## src/rtl/router_pkg.sv

```systemverilog
// Shared definitions for the router output arbiter: FSM states, VC codes, defaults.
package router_pkg;

    typedef enum logic {
        IDLE = 1'b0,
        SEND = 1'b1
    } arb_state_t;

    localparam logic VC1 = 1'b1;
    localparam logic VC2 = 1'b0;

    localparam int DEF_NUM_IN = 5;
    localparam int DEF_DATA_W = 64;

    // Pointer width that stays legal even for a single-input build.
    function automatic int ptr_width(input int n);
        return (n > 1) ? $clog2(n) : 1;
    endfunction

endpackage

```

## src/rtl/rr_picker.sv

```systemverilog
// Combinational round-robin search: first eligible index at or above start, wrapping to 0.
module rr_picker
    import router_pkg::*;
#(
    parameter int NUM_IN = DEF_NUM_IN,
    parameter int PTR_W  = ptr_width(DEF_NUM_IN)
) (
    input  logic [NUM_IN-1:0] eligible,
    input  logic [PTR_W-1:0]  start,
    output logic [NUM_IN-1:0] winner_onehot,
    output logic [PTR_W-1:0]  winner_idx,
    output logic              any_valid
);

    int               pos;
    logic [PTR_W-1:0] idx;

    always_comb begin
        winner_onehot = '0;
        winner_idx    = '0;
        any_valid     = 1'b0;
        pos           = 0;
        idx           = '0;
        for (int k = 0; k < NUM_IN; k++) begin
            pos = int'(start) + k;
            if (pos >= NUM_IN) begin
                pos = pos - NUM_IN;
            end
            idx = PTR_W'(pos);
            if (!any_valid && eligible[idx]) begin
                any_valid          = 1'b1;
                winner_onehot[idx] = 1'b1;
                winner_idx         = idx;
            end
        end
    end

endmodule

```

## src/rtl/router_output_arbiter.sv

```systemverilog
// One router output port: per-VC round-robin arbitration with a single registered flit stage.
// Optional stall counter output enabled by defining ROUTER_ARB_STALL_CNT_EN.
module router_output_arbiter
    import router_pkg::*;
#(
    parameter int NUM_IN = DEF_NUM_IN,
    parameter int DATA_W = DEF_DATA_W
) (
    input  logic                     clk,
    input  logic                     reset,
    input  logic [NUM_IN-1:0]        req,
    input  logic [NUM_IN-1:0]        req_vc,
    input  logic [NUM_IN*DATA_W-1:0] data_in,
    input  logic                     polarity,
    input  logic                     ready,
    output logic [NUM_IN-1:0]        grant,
    output logic                     out_valid,
    output logic [DATA_W-1:0]        data_out,
    output logic                     out_vc
`ifdef ROUTER_ARB_STALL_CNT_EN
    ,
    output logic [15:0]              stall_cnt
`endif
);

    localparam int PTR_W = ptr_width(NUM_IN);

    arb_state_t        state_reg;
    logic [DATA_W-1:0] data_out_reg;
    logic              out_vc_reg;
    logic [PTR_W-1:0]  rr_ptr_reg [2];

    logic [DATA_W-1:0] flit_arr [NUM_IN];
    logic [NUM_IN-1:0] eligible;
    logic [NUM_IN-1:0] win_onehot;
    logic [PTR_W-1:0]  win_idx;
    logic [PTR_W-1:0]  ptr_next;
    logic              any_valid;
    logic              capture;

    generate
        for (genvar gi = 0; gi < NUM_IN; gi++) begin : g_in
            assign eligible[gi] = req[gi] & (req_vc[gi] == polarity);
            assign flit_arr[gi] = data_in[gi*DATA_W +: DATA_W];
        end
    endgenerate

    rr_picker #(
        .NUM_IN (NUM_IN),
        .PTR_W  (PTR_W)
    ) u_rr_picker (
        .eligible      (eligible),
        .start         (rr_ptr_reg[polarity]),
        .winner_onehot (win_onehot),
        .winner_idx    (win_idx),
        .any_valid     (any_valid)
    );

    // A held flit blocks capture until it drains; reset masks the grant combinationally.
    assign capture   = reset & any_valid & ((state_reg == IDLE) | ready);
    assign grant     = capture ? win_onehot : '0;
    assign ptr_next  = (win_idx == PTR_W'(NUM_IN - 1)) ? '0 : win_idx + 1'b1;
    assign out_valid = (state_reg == SEND);
    assign data_out  = data_out_reg;
    assign out_vc    = out_vc_reg;

    always_ff @(posedge clk or negedge reset) begin
        if (!reset) begin
            state_reg     <= IDLE;
            data_out_reg  <= '0;
            out_vc_reg    <= VC2;
            rr_ptr_reg[0] <= '0;
            rr_ptr_reg[1] <= '0;
        end else if (capture) begin
            data_out_reg         <= flit_arr[win_idx];
            out_vc_reg           <= req_vc[win_idx];
            rr_ptr_reg[polarity] <= ptr_next;
            state_reg            <= SEND;
        end else if ((state_reg == SEND) && ready) begin
            data_out_reg <= '0;
            out_vc_reg   <= VC2;
            state_reg    <= IDLE;
        end
    end

`ifdef ROUTER_ARB_STALL_CNT_EN
    logic [15:0] stall_cnt_reg;

    always_ff @(posedge clk or negedge reset) begin
        if (!reset) begin
            stall_cnt_reg <= '0;
        end else if ((state_reg == SEND) && !ready && (stall_cnt_reg != 16'hFFFF)) begin
            stall_cnt_reg <= stall_cnt_reg + 16'd1;
        end
    end

    assign stall_cnt = stall_cnt_reg;
`endif

endmodule

```

## config.mk

```make
export PLATFORM = asap7
export DESIGN_NAME = router_output_arbiter
export DESIGN_NICKNAME = d
export VERILOG_FILES = /design/src/rtl/router_pkg.sv /design/src/rtl/rr_picker.sv /design/src/rtl/router_output_arbiter.sv
export SDC_FILE = /design/constraint.sdc
export NUM_CORES = 1
export LEC_CHECK = 0
export BUFFER_PORTS_ARGS = -buffer_cell BUFx2_ASAP7_75t_R
export CORE_MARGIN = 1
export CORE_UTILIZATION = 35
export CORNER = TC
export DETAILED_ROUTE_END_ITERATION = 10
export PLACE_DENSITY = 0.65
export SYNTH_ARGS = -nofsm -noshare
export SYNTH_HDL_FRONTEND = slang
export SYNTH_SLANG_ARGS = --single-unit
```

## constraint.sdc

```tcl
# times in ps, capacitances in fF
create_clock -name clk -period 480 [get_ports clk]
set_clock_uncertainty 5 [all_clocks]
set_input_delay 48 -clock clk [delete_from_list [all_inputs] [get_ports clk]]
set_output_delay 48 -clock clk [all_outputs]
set_load 1 [all_outputs]
```

# Word level (Yosys, flattened, before mapping)
# Index checks and enable logic that the tools add are counted.
# W data, S select, Z words.
[word_totals]
regBits = 72
in_bits = 334
word_cells = 129
[op_classes]
addsub = 10
order_cmp = 19
n_eq_ne = 6
muxes = 58
bitwise_logic = 15
n_reduce_logical = 16
[ops]
columns = ["operator", "count"]
rows = [
  ["$mux W64", 4],
  ["$bmux W64 S3", 1],
  ["$mux W3", 15],
  ["$mux W5", 6],
  ["$lt A3 B4 Y1 const B", 6],
  ["$or A5 B5 Y5", 4],
  ["$mux W1", 19],
  ["$bmux W1 S3", 6],
  ["$ge A4 B3 Y1 const B", 4],
  ["$demux W1 S3", 5],
  ["$ge A3 B1 Y1 const B", 5],
  ["$sub A3 B3 Y3 const B", 5],
  ["$logic_and A1 B1 Y1", 11],
  ["$add A3 B2 Y4 const B", 2],
  ["$and A1 B1 Y1", 7],
  ["$bwmux W6", 1],
  ["$eq A1 B1 Y1", 5],
  ["$add A3 B1 Y4 const B", 1],
  ["$add A3 B3 Y4 const B", 1],
  ["$ge A4 B4 Y1 const B", 1],
  ["$logic_not A1 Y1", 4],
  ["$not A3 Y4", 1],
  ["$add A3 B1 Y3 const B", 1],
  ["$demux W3 S1", 1],
  ["other kinds (8)", 8],
]

# Depth between registers and ports, before layout
# Gate-level depths: netlist (run 1).
[logic_depth]
depth_word = 26
ltp_mapped = 17

# By module
# Synthesis (run 1) repeated with hierarchy kept, for this count alone.
[hier_totals]
hier_cells = 924
area_unflattened_um2 = 106.419
[modules_own_cells]
columns = ["module", "instances", "cells_per_inst", "area_each_um2", "seq_area_each_um2"]
rows = [
  ["router_output_arbiter", 1, 781, 91.650, 27.294],
  ["rr_picker", 1, 143, 14.770, 0.000],
]

# Worst setup path before layout (run 1)
# Ideal clock, no wire load.
[synth_path]
path_kind = "reg-to-output"
startpoint = "reg rr_ptr_reg[2] (netlist name)"
endpoint = "out grant[4]"
arrival_time_ps = 473.8
t_required_ps = 427.0
path_slack_ps = -46.8
stages_incl_launch_ff = 15
cell_sequence = "DFFASRHQNx1 AND2x4 AO21x1 BUFx6f OA211x2 OR4x1 AO21x1 OR3x2 NOR3x1 AO221x1 AO21x1 BUFx3 BUFx3 BUFx2 AND2x2"
[synth_between]
elab_chain_cells = 23
word_cells_on_any_way = 82
classes_between = "9 x add/sub; 15 x order compare; 39 x mux; 6 x bitwise; 13 x reduce/logical"
[synth_lines]
columns = ["item", "line_no", "rtl"]
rows = [
  ["start, declared", "router_output_arbiter.sv:31", "logic [PTR_W-1:0] rr_ptr_reg [2];"],
  ["start signal, assigned by index", "router_output_arbiter.sv:77", "rr_ptr_reg[polarity] <= ptr_next;"],
  ["$mux W3 (implied by the code) * (3 in a row)", "router_output_arbiter.sv:53", ".start (rr_ptr_reg[polarity]),"],
  ["branches (longest 19 deep; another with $add A3 B1 Y4)", "n/a", ""],
  ["$mux W5 *", "router_output_arbiter.sv:61", "assign grant = capture ? win_onehot : '0;"],
  ["end, declared", "router_output_arbiter.sv:16", "output logic [NUM_IN-1:0] grant,"],
]
# Mark *: on every way between the ends. The select of a mux whose other input is x is not followed.

# Worst setup path in the final report (run 1)
[layout_path]
startpoint = "reg rr_ptr_reg[2] (netlist name)"
endpoint = "out grant[1]"
# Same word-level chain as after synthesis.

==> results.tsv, run 1 <==
stage	metric	value	unit
layout	number of flip-flops in the largest register	64	
critical_path	cell occurring most often along the worst timing path	AO21x2	
floorplanning	io pins	405	
synth	Primary FF master, synth	DFFASRHQNx1	
floorplanning	initial core utilization	35.82	%
routing	vias per std cell	8.202	
sta	number of setup violations in the final report	72	
clock_network	maximum buffer depth of the clock tree	2	
routing	# DRC	0	
status	run status	finished, violations left	
global_routing	pin count of the biggest net entering global routing	41	
layout	Filler cells	1745	
global_routing	vias in the first global route	11830	
layout	Post-Layout Cell Count	1616	
critical_path	kind of start point of the critical path	flip-flop	
layout	multi-input logic area	73.05	um2
synth	fraction of the mapped netlist area in adder cells	0	%
synth	fraction of the mapped netlist area in compound gates	43.15	%
synth	total number of yosys warnings	1	
power_and_ir_drop	IR drop worst, VDD	4.299	mV
sta	worst slew slack as a fraction of its limit	55.45	%
sta	final hold slack	6.653	ps
synth	largest family of logic cells by synthesized area	compound AO/OA/AOI/OAI gates	
sta	ratio of final minimum period to clock period	111.7	%
sta	post-layout min period	536.2	ps
synth	post-synthesis register bit count	72	
layout	final-stage net count	1815	
routing	routed wl M4	718	um
worst_hold_path	hold path startpoint	ready	
layout	design area	169.5	um2
clock_network	Clk Latency, worst-skew pair	65	ps
routing	wire length per cell after detailed routing	2.939	um
sta	max-slew violation count	0	
global_routing	first-pass GRT wire length	6608	um
global_routing	aggregate global routing overflow	0	
clock_network	number of CTS-inserted buffers	9	
worst_hold_path	Hold Path Class	in -> reg	
critical_path	critical path, cell by cell	AND2x4 > AO21x2 > OA211x2 > OR4x1 > AO21x2 > OR3x2 > BUFx6f > AOI211x1 > AOI21x1 > NAND2x2 > AND3x1 > BUFx3	
synth	share of the synthesized area in the top cell type	24.37	%
floorplanning	Die Y-Extent	19.89	um
routing	detailed-routing wirelength on M2	1613	um
layout	Area growth syn-to-layout	51.33	%
placed_design	instance area after placement	153.2	um2
power_and_ir_drop	power density relative to cell area	17960	nW/um2
critical_path	arrival time at the worst endpoint	483	ps
placed_design	Setup Slack @ Placement	-63.35	ps
critical_path	kind of end point of the critical path	primary output	
synth	Unique masters post-synth	36	
synth	post-synthesis sequential area ratio	24.37	%
global_routing	GRT Overall Usage	13.51	%
status	violations in the final reports	negative setup slack	
clock_network	# clock sinks	72	
layout	register area	27.29	um2
synth	cell type with the largest total area after synthesis	DFFASRHQNx1	
routing	routed wl M3	2035	um
synth	share of synthesized cell area in and, or, nand and nor gates	20.72	%
routing	number of nets with antenna violations after detailed routing	0	
clock_network	number of buffers inserted for hold repair after clock tree synthesis	0	
sta	setup repair after global routing missed its margin	true	
clock_network	Worst-path clk slew	26	ps
routing	1st-pass router iterations	4	
synth	XOR/XNOR Fraction of Synth Area	0.7159	%
synth	Post-Synthesis Mean Instance Area	0.1222	um2
synth	FFs w/ async S/R, synth	100.0	%
synth	most instantiated cells after synthesis	114 x OA211x2, 100 x AO21x1, 91 x BUFx2	
floorplanning	number of placement rows	65	
critical_path	critical path class	reg -> out	
sta	Worst-Margin Slew	142.6	ps
floorplanning	die outline area	395.6	um2
layout	proportion of layout cells with a drive suffix above 1	56.46	%
synth	Syn Std Cell Area	112.0	um2
synth	most instantiated library cell after synthesis	OA211x2	
synth	Gate Count Post-Synth	917	
sta	maximum operating frequency	1865	MHz
critical_path	maximum fanout count along the critical path	5	
sta	crit path setup slack, layout	-56.21	ps
routing	DRC violation total after the first TritonRoute iteration	426	
clock_network	clock tree from TritonCTS	done	
sta	count of endpoints failing hold in the final timing report	0	
placed_design	number of instances in the placed design	1526	
flow_run	reported max-cap violation count	0	
clock_network	CTS HTree Levels	3	
critical_path	cell at the slowest stage of the critical path	DFFASRHQNx1	
routing	detailed-route wire length	4749	um
critical_path	worst reg2reg startpoint	rr_ptr_reg[1]	
power_and_ir_drop	static leakage	153.2	nW
layout	Inserted Diodes	0	
placed_design	Post-DP HPWL	3332	um
placed_design	Port Buffers	404	
routing	vias after detailed routing	13260	
critical_path	Slowest Stage Delay on Critical Path	67	ps
critical_path	required time at the worst-slack endpoint	427	ps
critical_path	Critical Path Source	rr_ptr_reg[2]	
placed_design	Placer Congestion	0.6204	
floorplanning	chip width	19.89	um
floorplanning	core box area	312.7	um2
clock_network	clock root cell	BUFx4	
synth	top cells by area, synth	DFFASRHQNx1 24%, OA211x2 12%, AND4x1 8.0%, AO21x1 7.8%, BUFx2 5.9%	
sta	Setup Total Neg Slack	-2094	ps
-- report_power, final --
group / internal (mW) / leakage, nW / switching (mW)
clock: 0.0472 / 1.79 / 0.0747
sequential: 0.269 / 11.7 / 0.0321
combinational: 1.45 / 140 / 1.17
total: 1.77 / 153 / 1.28
-- path summary, 6_finish.rpt --
| check | end | slack [ps] | cells past startpoint |
|---|---|---|---|
| worst max-delay path | grant[1] | -56 | 12 |
| worst min register to register | rr_ptr_reg[3] | 59 | 1 |
| worst min-delay path | out_valid | 7 | 3 |
| worst max register to register | data_out[9] | -45 | 16 |
| max in group asynchronous | data_out[25] | 338 | 3 |
| min in group asynchronous | data_out[52] | 22 | 2 |
-- critical path: cells and delay by family (launching register included) --
kind | cells | cell delay [ps]
AO/OA/AOI/OAI | 5 | 140
buffers and inverters | 2 | 41
flip-flops | 1 | 67
AND/OR/NAND/NOR | 5 | 166
-- area by class of cell --
cell class / count / area share (%)
tie: 72 / 1.858
sequential: 72 / 16.10
tap: 130 / 2.236
multi-input combinational: 660 / 43.09
clock inverter: 5 / 0.2236
inverter: 70 / 1.815
clock buffer: 11 / 0.6881
timing repair buffer: 596 / 33.99
-- layout by cell type (no fill, tap or decap), drive strengths merged, types with 8 or more instances in the layout --
cell type and instances:
AND4 88, DFFASRHQN 72, AOI21 49, AND3 31, NOR2 9, OA31 23
OR4 52, TIEHI 72, BUF 607, OA211 114, AO22 23, OR3 8
AO32 51, AND2 35, OA21 28, NAND2 14, INV 75, OAI21 8
AO21 104
-- routing by layer --
layer | GRT usage (%) | part of all wire, %
M2 | 30.71 | 34
M3 | 25.03 | 43
M4 | 4.795 | 15
M5 | 5.990 | 8.0
M6 | 0 | 0
M7 | 0 | 0
-- metrics by stage --
step | power, mW | util [%]
after floorplan | 1.953 | -
after global placement | 2.361 | 48.99
after detailed placement | 2.370 | 48.99
final | 3.044 | 54.21
after global routing | 3.131 | 54.21
after CTS | 2.913 | 52.97
-- cell families (layout without fill, tap and decap cells) --
kind of cell           count (synthesis)  after routing
buffers and inverters                186            682
XOR/XNOR                               5              5
other                                  1             72
AO/OA/AOI/OAI                        414            415
flip-flops                            72             72
AND/OR/NAND/NOR                      239            240
-- repair_timing --
item	4_1_cts	5_1_grt
setup endpoints to repair	73	75
setup buffers	22	18
gates resized for setup	106	46
cloned	28	14
pin swaps	55	59
No activity file was read; power rests on OpenSTA's default activity.
==> run 2, diff against run 1 <==
REMOVE_ABC_BUFFERS = 1   (was default)
==> results.tsv, run 2 (synthesized netlist as in run 1, its figures left out) <==
stage	metric	value	unit
routing	# DRC	0	
global_routing	first-pass GRT wire length	6500	um
floorplanning	number of placement rows	65	
critical_path	critical path, cell by cell	AND2x4 > AO21x2 > OA211x2 > OR4x1 > AO21x2 > OR3x2 > NOR3x1 > AO221x1 > AO21x2 > BUFx6f > AND2x4 > BUFx6f	
critical_path	crit path capture	grant[4]	
layout	number of flip-flops in the largest register	64	
routing	wire length per cell after detailed routing	2.864	um
critical_path	kind of end point of the critical path	primary output	
critical_path	maximum fanout count along the critical path	6	
global_routing	aggregate global routing overflow	0	
sta	number of setup violations in the final report	76	
layout	proportion of layout cells with a drive suffix above 1	55.87	%
clock_network	number of CTS-inserted buffers	9	
layout	design area	164.3	um2
routing	detailed-routing wirelength on M2	1492	um
sta	count of endpoints failing hold in the final timing report	0	
critical_path	kind of start point of the critical path	flip-flop	
placed_design	Setup Slack @ Placement	-54.75	ps
floorplanning	io pins	405	
power_and_ir_drop	power density relative to cell area	17060	nW/um2
sta	maximum operating frequency	1876	MHz
power_and_ir_drop	proportion of total power due to net switching	43.22	%
critical_path	internal reg-to-reg setup slack	-42	ps
layout	commonest cells after routing, fill and taps aside	400 x BUFx2, 114 x OA211x2, 93 x AO21x1, 88 x AND4x1, 87 x BUFx3	
layout	Post-Layout Cell Count	1596	
placed_design	Post-DP HPWL	3326	um
routing	number of nets with antenna violations after detailed routing	0	
placed_design	Port Buffers	404	
layout	multi-input logic area	72.97	um2
power_and_ir_drop	sequential share of power	10.7	%
global_routing	pin count of the biggest net entering global routing	73	
power_and_ir_drop	power share of the clock group	4.5	%
floorplanning	chip width	19.89	um
flow_run	reported max-cap violation count	0	
layout	Inserted Diodes	0	
critical_path	required time at the worst-slack endpoint	427	ps
routing	detailed-route wire length	4571	um
sta	final hold slack	3.144	ps
floorplanning	initial core utilization	35.82	%
sta	setup repair after global routing missed its margin	true	
layout	final-stage net count	1795	
layout	Area growth syn-to-layout	46.65	%
routing	vias per std cell	8.004	
clock_network	CTS HTree Levels	3	
clock_network	Worst-path clk slew	26	ps
placed_design	Placer Congestion	0.6308	
critical_path	worst r2r dst	data_out[15]	
status	violations in the final reports	negative setup slack	
power_and_ir_drop	Comb power frac	84.8	%
floorplanning	Die Y-Extent	19.89	um
placed_design	number of instances in the placed design	1529	
critical_path	cell at the slowest stage of the critical path	DFFASRHQNx1	
layout	most common cell after layout, fill and taps aside	BUFx2	
clock_network	clock tree from TritonCTS	done	
placed_design	instance area after placement	152.8	um2
floorplanning	core box area	312.7	um2
layout	Post-Route Utilization	52.53	%
routing	routed wl M4	739	um
power_and_ir_drop	Internal Pwr Total	1.591	mW
power_and_ir_drop	IR drop worst, VDD	6.996	mV
critical_path	arrival time at the worst endpoint	480	ps
clock_network	Clk Latency, worst-skew pair	66	ps
clock_network	# clock sinks	72	
clock_network	clock root cell	BUFx4	
critical_path	critical path class	reg -> out	
floorplanning	die outline area	395.6	um2
global_routing	GRT Overall Usage	13.26	%
layout	register area	27.29	um2
critical_path	cell occurring most often along the worst timing path	AO21x2	
sta	Worst-Margin Slew	158.4	ps
sta	post-layout min period	533.2	ps
critical_path	worst reg2reg startpoint	rr_ptr_reg[1]	
routing	1st-pass router iterations	4	
sta	Setup Total Neg Slack	-2290	ps
clock_network	number of buffers inserted for hold repair after clock tree synthesis	0	
power_and_ir_drop	P_sw	1.211	mW
worst_hold_path	Hold Path Class	in -> async	
critical_path	Critical Path Source	rr_ptr_reg[1]	
global_routing	vias in the first global route	11580	
sta	worst slew slack as a fraction of its limit	50.49	%
critical_path	r2r worst-path depth	15	
sta	crit path setup slack, layout	-53.17	ps
status	run status	finished, violations left	
routing	DRC violation total after the first TritonRoute iteration	281	
critical_path	Slowest Stage Delay on Critical Path	69	ps
routing	vias after detailed routing	12780	
sta	max-slew violation count	0	
sta	ratio of final minimum period to clock period	111.1	%
clock_network	maximum buffer depth of the clock tree	2	
routing	routed wl M3	2103	um
power_and_ir_drop	static leakage	144.8	nW
power_and_ir_drop	PnR Total Power	2.802	mW
layout	Filler cells	1711	
==> run 2: worst min-delay path by stage <==
| stage | startpoint | to | slack [ps] | cells past startpoint |
|---|---|---|---|---|
| final | reset | data_out[47] | 3 | 2 |
| after global routing | ready | out_valid | 2 | 3 |
| after CTS | ready | out_valid | 4 | 3 |
| after detailed placement | rr_ptr_reg[3] | rr_ptr_reg[3] | 59 | 1 |
| after global placement | rr_ptr_reg[3] | rr_ptr_reg[3] | 59 | 1 |
| after floorplan | reset | data_out[0] | 22 | 0 |
==> run 2: layer usage <==
layer  part of all wire, %  up-vias  track usage (%)
M4                      16      217            6.737
M1                       -     4605                -
M7                       0        -                0
M3                      46     1205            26.41
M2                      33     6748            27.97
M5                     5.2        0            3.690
M6                       0        0                0
==> run 2: timing repair <==
item / 4_1_cts / 5_1_grt
endpoints found under the setup margin: 75 / 76
resized for setup: 106 / 15
setup buffers: 24 / 4
gates cloned: 22 / 5
pin swaps: 47 / 6
==> run 2: cell type report <==
| type | instances | area share (%) |
|---|---|---|
| Multi-Input combinational cell | 659 | 44.42 |
| Timing Repair Buffer | 577 | 31.84 |
| Sequential cell | 72 | 16.61 |
| Tap cell | 130 | 2.308 |
| Tie cell | 72 | 1.917 |
| Inverter | 70 | 1.873 |
| Clock buffer | 12 | 0.8343 |
| Clock inverter | 4 | 0.1953 |
==> run 2: worst max-delay path, delay by kind of cell, from the launching register on <==
family	cells	cell delay, ps
AO/OA/AOI/OAI	5	156
buffers and inverters	2	33
flip-flops	1	69
AND/OR/NAND/NOR	5	153
==> run 2: power by group through the flow <==
stage                     Combinational, mW  Sequential, mW  Clock, mW
after floorplan                        1.44           0.304          0
after global placement                 2.06           0.304          0
after detailed placement               2.06           0.305          0
after CTS                              2.32           0.300      0.127
after global routing                   2.45           0.304      0.133
final                                  2.38           0.300      0.126
==> run 3, diff against run 2 <==
CTS_BUF_LIST = BUFx4_ASAP7_75t_R BUFx8_ASAP7_75t_R   (was default)
GPL_TIMING_DRIVEN = 0   (was default)
==> results.tsv, run 3 (synthesized netlist as in run 1, its figures left out) <==
stage	metric	value	unit
critical_path	worst reg2reg startpoint	rr_ptr_reg[1]	
sta	final hold slack	3.956	ps
clock_network	clock tree from TritonCTS	done	
clock_network	# clock sinks	72	
clock_network	maximum buffer depth of the clock tree	2	
critical_path	Slowest Stage Delay on Critical Path	67	ps
placed_design	number of instances in the placed design	1446	
placed_design	instance area after placement	147.0	um2
global_routing	pin count of the biggest net entering global routing	44	
routing	vias per std cell	8.304	
layout	Inserted Diodes	0	
clock_network	Clk Latency, worst-skew pair	66	ps
worst_hold_path	Hold Path Class	in -> async	
placed_design	Post-DP HPWL	3150	um
clock_network	number of CTS-inserted buffers	9	
floorplanning	core box area	312.7	um2
sta	worst slew slack as a fraction of its limit	32.35	%
sta	number of setup violations in the final report	76	
global_routing	M2 usage in global routing	30.09	%
global_routing	first-pass GRT wire length	6800	um
routing	detailed-route wire length	4836	um
power_and_ir_drop	power density relative to cell area	17590	nW/um2
routing	vias after detailed routing	13130	
placed_design	Placer Congestion	0.6118	
layout	number of flip-flops in the largest register	64	
critical_path	kind of end point of the critical path	primary output	
critical_path	maximum fanout count along the critical path	5	
layout	Post-Layout Cell Count	1581	
floorplanning	number of placement rows	65	
power_and_ir_drop	IR drop worst, VDD	5.531	mV
routing	number of nets with antenna violations after detailed routing	0	
floorplanning	Die Y-Extent	19.89	um
sta	post-layout min period	557.0	ps
sta	crit path setup slack, layout	-76.98	ps
sta	Worst-Margin Slew	216.5	ps
layout	design area	164.7	um2
global_routing	M3 Usage GRT	26.91	%
layout	most common cell after layout, fill and taps aside	BUFx2	
sta	count of endpoints failing hold in the final timing report	0	
clock_network	Worst-path clk slew	28	ps
global_routing	busiest grt layer	M2	
clock_network	clock root cell	BUFx4	
clock_network	CTS HTree Levels	3	
sta	ratio of final minimum period to clock period	116.0	%
routing	# DRC	0	
critical_path	cell occurring most often along the worst timing path	AO21x2	
critical_path	r2r worst-path depth	18	
layout	final-stage net count	1782	
critical_path	worst r2r dst	data_out[24]	
sta	max-slew violation count	0	
global_routing	aggregate global routing overflow	0	
critical_path	cell at the slowest stage of the critical path	DFFASRHQNx1	
layout	proportion of layout cells with a drive suffix above 1	55.62	%
critical_path	required time at the worst-slack endpoint	427	ps
layout	Area growth syn-to-layout	47.04	%
status	violations in the final reports	negative setup slack	
layout	commonest cells after routing, fill and taps aside	401 x BUFx2, 114 x OA211x2, 95 x AO21x1, 88 x AND4x1	
critical_path	arrival time at the worst endpoint	504	ps
placed_design	Setup Slack @ Placement	-334.0	ps
sta	setup repair after global routing missed its margin	true	
floorplanning	die outline area	395.6	um2
placed_design	Port Buffers	404	
routing	DRC violation total after the first TritonRoute iteration	446	
critical_path	kind of start point of the critical path	flip-flop	
routing	wire length per cell after detailed routing	3.059	um
global_routing	vias in the first global route	11680	
global_routing	M4 track utilization from global routing	7.729	%
critical_path	critical path, cell by cell	AND2x4 > AO21x2 > OA211x2 > OR4x1 > AO21x2 > OR3x2 > NOR2x1 > AO221x1 > AO21x2 > BUFx16f > BUFx16f > AND2x4 > BUFx6f	
global_routing	GRT Overall Usage	14.08	%
critical_path	internal reg-to-reg setup slack	-71	ps
power_and_ir_drop	static leakage	145.4	nW
floorplanning	chip width	19.89	um
floorplanning	initial core utilization	35.82	%
sta	maximum operating frequency	1795	MHz
floorplanning	io pins	405	
critical_path	critical path class	reg -> out	
status	run status	finished, violations left	
flow_run	reported max-cap violation count	0	
routing	1st-pass router iterations	4	
[run 3: cell count changes in the layout (fill, tap and decap cells not counted), moves of 6 or more]
| cell | previous run | this run |
|---|---|---|
| BUFx3 | 87 | 72 |
| BUFx6f | 58 | 32 |
| BUFx16f | 1 | 8 |
| BUFx4f | 10 | 2 |
| BUFx12f | 20 | 26 |
[run 3: critical path, delay by kind of cell, from the launching register on]
family                 cells  cell delay [ps]
and+or+nand+nor            5              154
AOI/OAI and AO/OA          5              159
DFF                        1               67
buffers and inverters      3               55
[run 3: per-stage QoR]
stage	util (%)	power, mW	setup TNS, ps
final	52.67	2.897	-4410
after global routing	52.67	2.984	-5382
after CTS	52.40	2.853	-3709
after detailed placement	47.01	2.301	-21620
after global placement	44.48	1.928	-57804
after floorplan	-	1.741	-35925
[run 3: report_power, final]
group | internal [mW] | switching, mW | leakage [nW] | total (mW)
combinational | 1.32 | 1.17 | 132 | 2.49
sequential | 0.269 | 0.0315 | 11.7 | 0.301
clock | 0.0387 | 0.0706 | 1.56 | 0.109
total | 1.63 | 1.27 | 145 | 2.90
[run 3: area by class of cell]
class	count	area, um2
Clock buffer	9	0.9185
Tie cell	72	3.149
Tap cell	130	3.791
Clock inverter	5	0.4228
Sequential cell	72	27.29
Timing Repair Buffer	550	51.09
Inverter	70	3.076
Fill cell	1703	148.0
Multi-Input combinational cell	673	74.97
[run 3: worst max path at each step]
stage / to / depth (start not counted) / startpoint / slack (ps)
2_1_floorplan: data_out[42] / 11 / rr_ptr_reg[1] / -510
3_3_place_gp: data_out[50] / 12 / polarity / -809
3_5_place_dp: data_out[50] / 12 / polarity / -334
4_1_cts: grant[4] / 13 / rr_ptr_reg[2] / -80
5_1_grt: grant[4] / 13 / rr_ptr_reg[2] / -89
6_report: grant[4] / 13 / rr_ptr_reg[2] / -77
[run 3: timing repair]
| item | 4_1_cts | 5_1_grt |
|---|---|---|
| setup buffers | 86 | 6 |
| pin swaps | 43 | 22 |
| hold buffers | 1 | 0 |
| endpoints found under the setup margin | 76 | 76 |
| hold endpoints to repair | 22 | 0 |
| gates cloned | 27 | 2 |
| resized for setup | 86 | 3 |
[run 3: per-layer routing]
metal  vias up  routed length (um)
M1        4596                   -
M2        7026                1586
M3        1311                2134
M4         196                 841
M5           0                 274
M6           0                   0
M7           -                   0
